--- config.mk ---
export PLATFORM = asap7
export DESIGN_NAME = dma_rc_tracker_flat
export DESIGN_NICKNAME = d
export VERILOG_FILES = /design/src/rtl/dma_rc_tracker_if.sv /design/src/rtl/dma_rc_tracker.sv /design/src/flat_wrapper.sv
export SDC_FILE = /design/constraint.sdc
export NUM_CORES = 2
export LEC_CHECK = 0
export ABC_AREA = 1
export BUFFER_PORTS_ARGS = -buffer_cell BUFx2_ASAP7_75t_R
export CAP_MARGIN = 40
export CORE_ASPECT_RATIO = 2
export CORE_MARGIN = 0.75
export CORE_UTILIZATION = 40
export CORNER = BC
export DETAILED_ROUTE_END_ITERATION = 16
export MAX_ROUTING_LAYER = M5
export PLACE_DENSITY = 0.68
export SYNTH_ARGS = -nofsm -noshare
export SYNTH_HDL_FRONTEND = slang
export SYNTH_SLANG_ARGS = --single-unit
--- constraint.sdc ---
# times in ps, capacitances in fF
create_clock -name CLK -period 520 [get_ports CLK]
set_input_delay 104 -clock CLK [delete_from_list [all_inputs] [get_ports CLK]]
set_output_delay 104 -clock CLK [all_outputs]
set_load 2 [all_outputs]
--- src/rtl/dma_rc_tracker_if.sv ---
// RC completion stream in, s2c FIFO stream out, grouped for the requester-completion tracker.
// The slave modport is the tracker's view; master is the view of whoever drives RC and sinks s2c.
interface dma_rc_tracker_if #(
  parameter int C_BUS_DATA_WIDTH  = 256,
  parameter int C_BUS_KEEP_WIDTH  = C_BUS_DATA_WIDTH/32,
  parameter int C_RC_TUSER_WIDTH  = 75,
  parameter int C_RC_TREADY_WIDTH = 22
);
  logic [C_BUS_DATA_WIDTH-1:0]  S_AXIS_RC_TDATA;
  logic [C_RC_TUSER_WIDTH-1:0]  S_AXIS_RC_TUSER;
  logic                         S_AXIS_RC_TLAST;
  logic [C_BUS_KEEP_WIDTH-1:0]  S_AXIS_RC_TKEEP;
  logic                         S_AXIS_RC_TVALID;
  logic [C_RC_TREADY_WIDTH-1:0] S_AXIS_RC_TREADY;

  logic                         S2C_FIFO_TVALID;
  logic [C_BUS_DATA_WIDTH-1:0]  S2C_FIFO_TDATA;
  logic                         S2C_FIFO_TLAST;
  logic [C_BUS_KEEP_WIDTH-1:0]  S2C_FIFO_TKEEP;
  logic [7:0]                   S2C_FIFO_TTAG;
  logic                         S2C_FIFO_TREADY;

  modport slave (
    input  S_AXIS_RC_TDATA, S_AXIS_RC_TUSER, S_AXIS_RC_TLAST, S_AXIS_RC_TKEEP, S_AXIS_RC_TVALID,
    output S_AXIS_RC_TREADY,
    output S2C_FIFO_TVALID, S2C_FIFO_TDATA, S2C_FIFO_TLAST, S2C_FIFO_TKEEP, S2C_FIFO_TTAG,
    input  S2C_FIFO_TREADY
  );

  modport master (
    output S_AXIS_RC_TDATA, S_AXIS_RC_TUSER, S_AXIS_RC_TLAST, S_AXIS_RC_TKEEP, S_AXIS_RC_TVALID,
    input  S_AXIS_RC_TREADY,
    input  S2C_FIFO_TVALID, S2C_FIFO_TDATA, S2C_FIFO_TLAST, S2C_FIFO_TKEEP, S2C_FIFO_TTAG,
    output S2C_FIFO_TREADY
  );
endinterface

--- src/rtl/dma_rc_tracker.sv ---
// Requester-completion tracker: forwards RC completion beats to the s2c FIFO and tracks
// received dwords per outstanding tag, raising completion / error / timeout pulses.
module dma_rc_tracker #(
  parameter int C_BUS_DATA_WIDTH  = 256,
  parameter int C_BUS_KEEP_WIDTH  = C_BUS_DATA_WIDTH/32,
  parameter int C_RC_TUSER_WIDTH  = 75,
  parameter int C_RC_TREADY_WIDTH = 22,
  parameter int C_WINDOW_SIZE     = 16,
  parameter int C_TIMEOUT_CYCLES  = 65535,
  parameter int C_FORWARD         = 1
) (
  input  logic                         CLK,
  input  logic                         RST,
  dma_rc_tracker_if.slave              bus,
  input  logic [C_WINDOW_SIZE-1:0]     BUSY_TAGS,
  input  logic [C_WINDOW_SIZE*11-1:0]  SIZE_TAGS,
  output logic [C_WINDOW_SIZE-1:0]     COMPLETED_TAGS,
  output logic [C_WINDOW_SIZE-1:0]     ERROR_TAGS,
  output logic [C_WINDOW_SIZE-1:0]     TIMEOUT_TAGS,
  output logic                         END_OF_TAG,
  output logic [7:0]                   LAST_TAG,
  output logic [63:0]                  BYTE_COUNT,
  output logic [31:0]                  UNEXPECTED_COUNT
);

  localparam int IDX_W = (C_WINDOW_SIZE > 1) ? $clog2(C_WINDOW_SIZE) : 1;
  localparam int TMR_W = (C_TIMEOUT_CYCLES > 1) ? $clog2(C_TIMEOUT_CYCLES) : 1;
  localparam logic [TMR_W-1:0] TMR_LAST =
    TMR_W'((C_TIMEOUT_CYCLES > 0) ? C_TIMEOUT_CYCLES - 1 : 0);
  localparam bit TMR_EN = (C_TIMEOUT_CYCLES > 0);

  logic        rdy;
  logic        acc;
  logic        acc_sop;
  logic        acc_last;
  logic        sop_p0;

  logic [7:0]  in_tag;
  logic [10:0] in_dw;
  logic        in_err;
  logic        in_trk;

  logic [7:0]  hdr_tag_p1;
  logic [10:0] hdr_dw_p1;
  logic        hdr_err_p1;
  logic        hdr_trk_p1;

  logic [7:0]  cur_tag;
  logic [10:0] cur_dw;
  logic        cur_err;
  logic        cur_trk;
  logic        evt_last;

  logic        unused_bits;

  // ---- stage p0: handshake and header decode on the live beat ----
  assign rdy = (C_FORWARD != 0) ? bus.S2C_FIFO_TREADY : 1'b1;
  assign bus.S_AXIS_RC_TREADY = {C_RC_TREADY_WIDTH{rdy}};
  assign acc      = bus.S_AXIS_RC_TVALID && rdy;
  assign acc_sop  = acc && sop_p0;
  assign acc_last = acc && bus.S_AXIS_RC_TLAST;

  assign in_tag = bus.S_AXIS_RC_TDATA[71:64];
  assign in_dw  = bus.S_AXIS_RC_TDATA[42:32];
  assign in_err = (bus.S_AXIS_RC_TDATA[15:12] != 4'd0);
  assign in_trk = (in_tag < 8'(C_WINDOW_SIZE)) && BUSY_TAGS[in_tag[IDX_W-1:0]];

  // Header fields come from the live beat on SOP, from the latched copy afterwards,
  // so single-beat and multi-beat TLPs resolve through the same path.
  assign cur_tag = sop_p0 ? in_tag : hdr_tag_p1;
  assign cur_dw  = sop_p0 ? in_dw  : hdr_dw_p1;
  assign cur_err = sop_p0 ? in_err : hdr_err_p1;
  assign cur_trk = sop_p0 ? in_trk : hdr_trk_p1;
  assign evt_last = acc_last && cur_trk;

  generate
    if (C_FORWARD != 0) begin : g_fwd
      assign bus.S2C_FIFO_TVALID = bus.S_AXIS_RC_TVALID;
      assign bus.S2C_FIFO_TDATA  = bus.S_AXIS_RC_TDATA;
      assign bus.S2C_FIFO_TLAST  = bus.S_AXIS_RC_TLAST;
      assign bus.S2C_FIFO_TKEEP  = bus.S_AXIS_RC_TKEEP;
      assign bus.S2C_FIFO_TTAG   = sop_p0 ? in_tag : hdr_tag_p1;
    end else begin : g_sink
      assign bus.S2C_FIFO_TVALID = 1'b0;
      assign bus.S2C_FIFO_TDATA  = '0;
      assign bus.S2C_FIFO_TLAST  = 1'b0;
      assign bus.S2C_FIFO_TKEEP  = '0;
      assign bus.S2C_FIFO_TTAG   = 8'd0;
    end
  endgenerate

  assign unused_bits = ^{bus.S_AXIS_RC_TUSER, bus.S_AXIS_RC_TDATA, bus.S_AXIS_RC_TKEEP};

  // ---- stage p1: SOP tracking, header latch and global counters ----
  always_ff @(posedge CLK) begin
    if (RST) begin
      sop_p0           <= 1'b1;
      hdr_err_p1       <= 1'b0;
      hdr_trk_p1       <= 1'b0;
      hdr_tag_p1       <= 8'd0;
      END_OF_TAG       <= 1'b0;
      LAST_TAG         <= 8'd0;
      BYTE_COUNT       <= 64'd0;
      UNEXPECTED_COUNT <= 32'd0;
    end else begin
      END_OF_TAG <= acc_last;
      if (acc) begin
        sop_p0 <= bus.S_AXIS_RC_TLAST;
      end
      if (acc_sop) begin
        hdr_err_p1 <= in_err;
        hdr_trk_p1 <= in_trk;
        hdr_tag_p1 <= in_tag;
        LAST_TAG   <= in_tag;
        if (!in_trk) begin
          UNEXPECTED_COUNT <= UNEXPECTED_COUNT + 32'd1;
        end else if (!in_err) begin
          BYTE_COUNT <= BYTE_COUNT + {51'd0, in_dw, 2'b00};
        end
      end
    end
  end

  always_ff @(posedge CLK) begin
    if (acc_sop) begin
      hdr_dw_p1 <= in_dw;
    end
  end

  // ---- stage p1: per-tag word counter, inactivity timer and result pulses ----
  genvar j;
  generate
    for (j = 0; j < C_WINDOW_SIZE; j++) begin : g_tag
      logic [10:0]      wcnt;
      logic [TMR_W-1:0] tmr;
      logic             tflag;
      logic             comp_q;
      logic             err_q;
      logic             to_q;
      logic [10:0]      size;
      logic [11:0]      sum;
      logic             hit_last;
      logic             hit_sop;
      logic             tmr_end;

      assign size     = SIZE_TAGS[11*j +: 11];
      assign sum      = {1'b0, wcnt} + {1'b0, cur_dw};
      assign hit_last = evt_last && (cur_tag == 8'(j));
      assign hit_sop  = acc_sop && in_trk && (in_tag == 8'(j));
      assign tmr_end  = TMR_EN && !tflag && (tmr == TMR_LAST);

      // Error outranks completion, and both outrank a timeout landing in the same
      // cycle; a suppressed timeout stays armed and fires on the next cycle.
      always_ff @(posedge CLK) begin
        if (RST || !BUSY_TAGS[j]) begin
          wcnt   <= 11'd0;
          tmr    <= '0;
          tflag  <= 1'b0;
          comp_q <= 1'b0;
          err_q  <= 1'b0;
          to_q   <= 1'b0;
        end else begin
          comp_q <= 1'b0;
          err_q  <= 1'b0;
          to_q   <= 1'b0;
          if (hit_last) begin
            if (cur_err) begin
              err_q <= 1'b1;
              wcnt  <= 11'd0;
            end else if (sum >= {1'b0, size}) begin
              comp_q <= 1'b1;
              wcnt   <= 11'd0;
            end else begin
              wcnt <= sum[10:0];
            end
          end else if (tmr_end) begin
            to_q  <= 1'b1;
            tflag <= 1'b1;
            wcnt  <= 11'd0;
          end
          if (hit_sop) begin
            tmr <= '0;
          end else if (TMR_EN && !tflag && !tmr_end) begin
            tmr <= tmr + TMR_W'(1);
          end
        end
      end

      assign COMPLETED_TAGS[j] = comp_q;
      assign ERROR_TAGS[j]     = err_q;
      assign TIMEOUT_TAGS[j]   = to_q;
    end
  endgenerate

endmodule

--- src/flat_wrapper.sv ---
// flat-port wrapper written by rule: the top's interface ports become plain ports
module dma_rc_tracker_flat 
#(
  parameter int C_BUS_DATA_WIDTH  = 256,
  parameter int C_BUS_KEEP_WIDTH  = C_BUS_DATA_WIDTH/32,
  parameter int C_RC_TUSER_WIDTH  = 75,
  parameter int C_RC_TREADY_WIDTH = 22,
  parameter int C_WINDOW_SIZE     = 16,
  parameter int C_TIMEOUT_CYCLES  = 65535,
  parameter int C_FORWARD         = 1
)
  (CLK, RST, BUSY_TAGS, SIZE_TAGS, COMPLETED_TAGS, ERROR_TAGS, TIMEOUT_TAGS, END_OF_TAG, LAST_TAG, BYTE_COUNT, UNEXPECTED_COUNT, bus_S_AXIS_RC_TDATA, bus_S_AXIS_RC_TUSER, bus_S_AXIS_RC_TLAST, bus_S_AXIS_RC_TKEEP, bus_S_AXIS_RC_TVALID, bus_S_AXIS_RC_TREADY, bus_S2C_FIFO_TVALID, bus_S2C_FIFO_TDATA, bus_S2C_FIFO_TLAST, bus_S2C_FIFO_TKEEP, bus_S2C_FIFO_TTAG, bus_S2C_FIFO_TREADY);
  dma_rc_tracker_if #(.C_BUS_DATA_WIDTH(C_BUS_DATA_WIDTH), .C_BUS_KEEP_WIDTH(C_BUS_KEEP_WIDTH), .C_RC_TUSER_WIDTH(C_RC_TUSER_WIDTH), .C_RC_TREADY_WIDTH(C_RC_TREADY_WIDTH)) bus_i ();
  input  logic CLK;
  input  logic RST;
  input  logic [C_WINDOW_SIZE-1:0] BUSY_TAGS;
  input  logic [C_WINDOW_SIZE*11-1:0] SIZE_TAGS;
  output logic [C_WINDOW_SIZE-1:0] COMPLETED_TAGS;
  output logic [C_WINDOW_SIZE-1:0] ERROR_TAGS;
  output logic [C_WINDOW_SIZE-1:0] TIMEOUT_TAGS;
  output logic END_OF_TAG;
  output logic [7:0] LAST_TAG;
  output logic [63:0] BYTE_COUNT;
  output logic [31:0] UNEXPECTED_COUNT;
  input wire logic [$bits(bus_i.S_AXIS_RC_TDATA)-1:0] bus_S_AXIS_RC_TDATA;
  input wire logic [$bits(bus_i.S_AXIS_RC_TUSER)-1:0] bus_S_AXIS_RC_TUSER;
  input wire logic [$bits(bus_i.S_AXIS_RC_TLAST)-1:0] bus_S_AXIS_RC_TLAST;
  input wire logic [$bits(bus_i.S_AXIS_RC_TKEEP)-1:0] bus_S_AXIS_RC_TKEEP;
  input wire logic [$bits(bus_i.S_AXIS_RC_TVALID)-1:0] bus_S_AXIS_RC_TVALID;
  output wire logic [$bits(bus_i.S_AXIS_RC_TREADY)-1:0] bus_S_AXIS_RC_TREADY;
  output wire logic [$bits(bus_i.S2C_FIFO_TVALID)-1:0] bus_S2C_FIFO_TVALID;
  output wire logic [$bits(bus_i.S2C_FIFO_TDATA)-1:0] bus_S2C_FIFO_TDATA;
  output wire logic [$bits(bus_i.S2C_FIFO_TLAST)-1:0] bus_S2C_FIFO_TLAST;
  output wire logic [$bits(bus_i.S2C_FIFO_TKEEP)-1:0] bus_S2C_FIFO_TKEEP;
  output wire logic [$bits(bus_i.S2C_FIFO_TTAG)-1:0] bus_S2C_FIFO_TTAG;
  input wire logic [$bits(bus_i.S2C_FIFO_TREADY)-1:0] bus_S2C_FIFO_TREADY;
  assign bus_i.S_AXIS_RC_TDATA = bus_S_AXIS_RC_TDATA;
  assign bus_i.S_AXIS_RC_TUSER = bus_S_AXIS_RC_TUSER;
  assign bus_i.S_AXIS_RC_TLAST = bus_S_AXIS_RC_TLAST;
  assign bus_i.S_AXIS_RC_TKEEP = bus_S_AXIS_RC_TKEEP;
  assign bus_i.S_AXIS_RC_TVALID = bus_S_AXIS_RC_TVALID;
  assign bus_S_AXIS_RC_TREADY = bus_i.S_AXIS_RC_TREADY;
  assign bus_S2C_FIFO_TVALID = bus_i.S2C_FIFO_TVALID;
  assign bus_S2C_FIFO_TDATA = bus_i.S2C_FIFO_TDATA;
  assign bus_S2C_FIFO_TLAST = bus_i.S2C_FIFO_TLAST;
  assign bus_S2C_FIFO_TKEEP = bus_i.S2C_FIFO_TKEEP;
  assign bus_S2C_FIFO_TTAG = bus_i.S2C_FIFO_TTAG;
  assign bus_i.S2C_FIFO_TREADY = bus_S2C_FIFO_TREADY;
  dma_rc_tracker #(.C_BUS_DATA_WIDTH(C_BUS_DATA_WIDTH), .C_BUS_KEEP_WIDTH(C_BUS_KEEP_WIDTH), .C_RC_TUSER_WIDTH(C_RC_TUSER_WIDTH), .C_RC_TREADY_WIDTH(C_RC_TREADY_WIDTH), .C_WINDOW_SIZE(C_WINDOW_SIZE), .C_TIMEOUT_CYCLES(C_TIMEOUT_CYCLES), .C_FORWARD(C_FORWARD)) u_core (.CLK(CLK), .RST(RST), .bus(bus_i), .BUSY_TAGS(BUSY_TAGS), .SIZE_TAGS(SIZE_TAGS), .COMPLETED_TAGS(COMPLETED_TAGS), .ERROR_TAGS(ERROR_TAGS), .TIMEOUT_TAGS(TIMEOUT_TAGS), .END_OF_TAG(END_OF_TAG), .LAST_TAG(LAST_TAG), .BYTE_COUNT(BYTE_COUNT), .UNEXPECTED_COUNT(UNEXPECTED_COUNT));
endmodule
==> run_results.csv <==
group,metric,value,unit
status,outcome,"finished clean",
sta,fin_tns_setup,0,ps
sta,fin_crit,490,ps
grt,grt_pass1_vias,50400,
flow_run,maxCapViolations,0,
routing,first_iter_violations,726,
synth,synth_cell_types,44,
routing,num_vias,52900,
sta,worst_pin_slew,197,ps
synth,ys_warn_count,1,
sta,rsz0062_at_grt,"false",
routing,wl_m4,1880,µm
clock_network,clk_path_buf_depth,3,
setup_path,worst_ep_arrival_time,542,ps
setup_path,cp.required,571,ps
sta,fmax,2040,MHz
die,dieHeight,61.7,µm
setup_path,start_kind,"flop",
setup_path,cp_slowest_stage_delay,61,ps
die,rows,222,
die,num_io_pins,985,
place,place_hpwl,16100,µm
clock_network,clk_pin_slew,18,ps
setup_path,rr_worst_depth,20,
die,initial_core_util,40.2,%
setup_path,crit_path_end_kind,"flop",
final_layout,antenna_cells,0,
routing,wire_per_inst,2.71,µm
synth,syn-cell-area,725,µm²
sta,whs,37.5,ps
setup_path,cp_max_fo,22,
power_and_ir_drop,p_leak,493,nW
sta,maxSlewViolCount,0,
clock_network,cts_root_buffer,"BUFx16f",
place,dp_slack,5.39,ps
power_and_ir_drop,ir_drop,4460,µV
setup_path,crit_type,"flop to flop",
setup_path,cp.depth,20,
synth,synth_cells,6571,
final_layout,final_nets,7204,
setup_path,cp_slowest_cell,"DFFHQNx2",
setup_path,cp_cell_sequence,"INVx4 -> NAND2x2 -> NAND2x2 -> NAND2x1 -> FAx1 -> MAJx2 -> OA21x2 -> AOI21x1 -> OAI21x1 -> AND2x2 -> OAI22x1 -> FAx1 -> AOI21x1 -> OA21x2 -> OAI21x1 -> OAI21x1 -> AOI21x1 -> BUFx6f -> NAND2x1 -> AOI21x1",
setup_path,cp.buffers_inverters,2,
min_path,min_path_type,"flop to flop",
clock_network,ctsHtreeMaxLevel,2,
routing,top_layer,"M5",
synth,yosys.area.top_type_share,24.6,%
synth,synth-seq-area-share,24.6,%
routing,antenna_left,0,
sta,setup_ws,29.5,ps
clock_network,cts_tree,"built",
final_layout,area_growth,5.30,%
routing,drc,0,
grt,grt.total_usage,15.3,%
final_layout,fillers,9146,
min_path,min_path_cells,1,
place,gp_congestion,0.660,
synth,synth_seq_cells,613,
grt,grt_overflow_total,0,
die,die_w,31.6,µm
grt,grt_pass1_wl,28300,µm
place,numPortBuffers,425,
routing,drtPass1Iterations,4,
sta,slew_headroom,38.5,%
clock_network,insertion_delay,72,ps
clock_network,cts_buffers,34,
clock_network,cts_sinks,613,
final_layout,layout-drive-gt1-share,21.4,%
synth,yosysMostFrequentCell,"INVx1",
synth,synthTopCellsByCount,"INVx1, NOR2x1, NAND2x1, DFFHQNx1, AOI21x1",
sta,clock_skew,9.50,ps
die,die_area,1950,µm²
sta,setup_viol,0,
sta,fin_crit_sh,94.3,%
sta,final_hold_viol_count,0,
synth,yosys.area.top_type,"DFFHQNx1",
place,dp_cells,7160,
synth,async_flop_share,0,%
routing,m2_length,6030,µm
clock_network,cts_resized,0,
routing,vias_per_cell,7.32,
synth,syn_avg_cell_area,0.110,µm²
synth,ys.flop_type,"DFFHQNx1",
setup_path,critical_path.top_delay_family,"compound AO/OA/AOI/OAI gates",
grt,grt_max_degree,75,
power_and_ir_drop,p_per_area,6100,nW/µm²
synth,synth_area_leaders,"DFFHQNx1, NOR2x1, NAND2x1, AOI21x1, INVx1",
routing,m3_length,10700,µm
final_layout,fin_cells,7226,
setup_path,cpMostUsedCell,"AOI21x1",
routing,wl,19600,µm
die,core-area,1800,µm²
worst paths after layout:
path	start	to	slack, ps
max	u_core.sop_p0	u_core.g_tag[1].wcnt[10]	30
min	u_core.g_tag[15].tmr[9]	u_core.g_tag[15].tmr[9]	38
max reg2reg	u_core.sop_p0	u_core.g_tag[1].wcnt[10]	30
min reg2reg	u_core.g_tag[15].tmr[9]	u_core.g_tag[15].tmr[9]	38
sequential cells by signal, indices dropped and copies added, names as in the netlist, 8 cells and up:
signal,count
u_core.g_tag.err_q,16
u_core.g_tag.tmr,256
u_core.hdr_tag_p1,8
u_core.g_tag.comp_q,16
u_core.g_tag.tflag,16
u_core.BYTE_COUNT,62
u_core.hdr_dw_p1,11
u_core.g_tag.wcnt,176
u_core.UNEXPECTED_COUNT,32
u_core.g_tag.to_q,16
metal layers:
layer  vias up  GRT usage, %
M1       20700             -
M2       29000          21.3
M3        2500          27.6
M4         701          3.54
M5           0          3.90
M6           0             -
M7           -             -
through the flow:
step / util [%] / power (W) / area (µm²)
after floorplan: - / 0.00276 / 725
after global placement: 41.1 / 0.00287 / 742
after detailed placement: 41.2 / 0.00289 / 743
after CTS: 42.3 / 0.00467 / 763
after global routing: 42.4 / 0.00475 / 764
final: 42.4 / 0.00466 / 764
final cells by class:
| type | count | area [µm²] | share of cell area (%) |
|---|---|---|---|
| clock inverter | 9 | 1.62 | 0.212 |
| tap | 556 | 16.2 | 2.12 |
| clock buffer | 52 | 19.1 | 2.50 |
| timing repair buffer | 541 | 42.6 | 5.58 |
| multi-input combinational | 4344 | 457 | 59.8 |
| tie | 2 | 0.0875 | 0.0115 |
| sequential | 613 | 179 | 23.4 |
| inverter | 1109 | 48.9 | 6.40 |
report_power, final:
| part | switching (W) | internal, W | leakage (nW) | total (W) |
|---|---|---|---|---|
| clock network | 0.000716 | 0.00111 | 20.5 | 0.00183 |
| registers | 0.0000140 | 0.00179 | 101 | 0.00180 |
| logic | 0.000670 | 0.000358 | 371 | 0.00103 |
cells by family after synthesis:
family	share of synthesized area, %
adder cells (fa/ha/maj)	1.28
AND/OR/NAND/NOR	35.6
flip-flops	24.6
other	0.00603
AO/OA/AOI/OAI	21.2
XOR/XNOR	4.95
buffers and inverters	12.4
placed cells by master, fill, tap and decap left out, types with 40 or more instances in the layout:
cell type | Yosys | routed
OA21x2 | 164 | 164
NAND3x1 | 130 | 130
AND3x1 | 376 | 376
AND4x1 | 47 | 47
AO21x1 | 275 | 275
OAI21x1 | 317 | 317
OR4x1 | 40 | 40
NOR2x1 | 841 | 841
NAND2x2 | 50 | 50
AND5x1 | 54 | 54
XNOR2x2 | 40 | 40
NAND2x1 | 779 | 779
BUFx2 | 444 | 426
INVx1 | 1088 | 1086
DFFHQNx1 | 613 | 612
NOR2x2 | 40 | 40
AND2x2 | 213 | 213
AOI21x1 | 510 | 510
BUFx3 | 13 | 91
XOR2x2 | 184 | 184
repair_timing:
| action | CTS | global route |
|---|---|---|
| endpoints found under the hold margin | 0 | 0 |
| setup buffers | 0 | 5 |
| hold buffers | 0 | 0 |
| setup endpoints to repair | 0 | 4 |
Power figures use the tool's default switching activity.
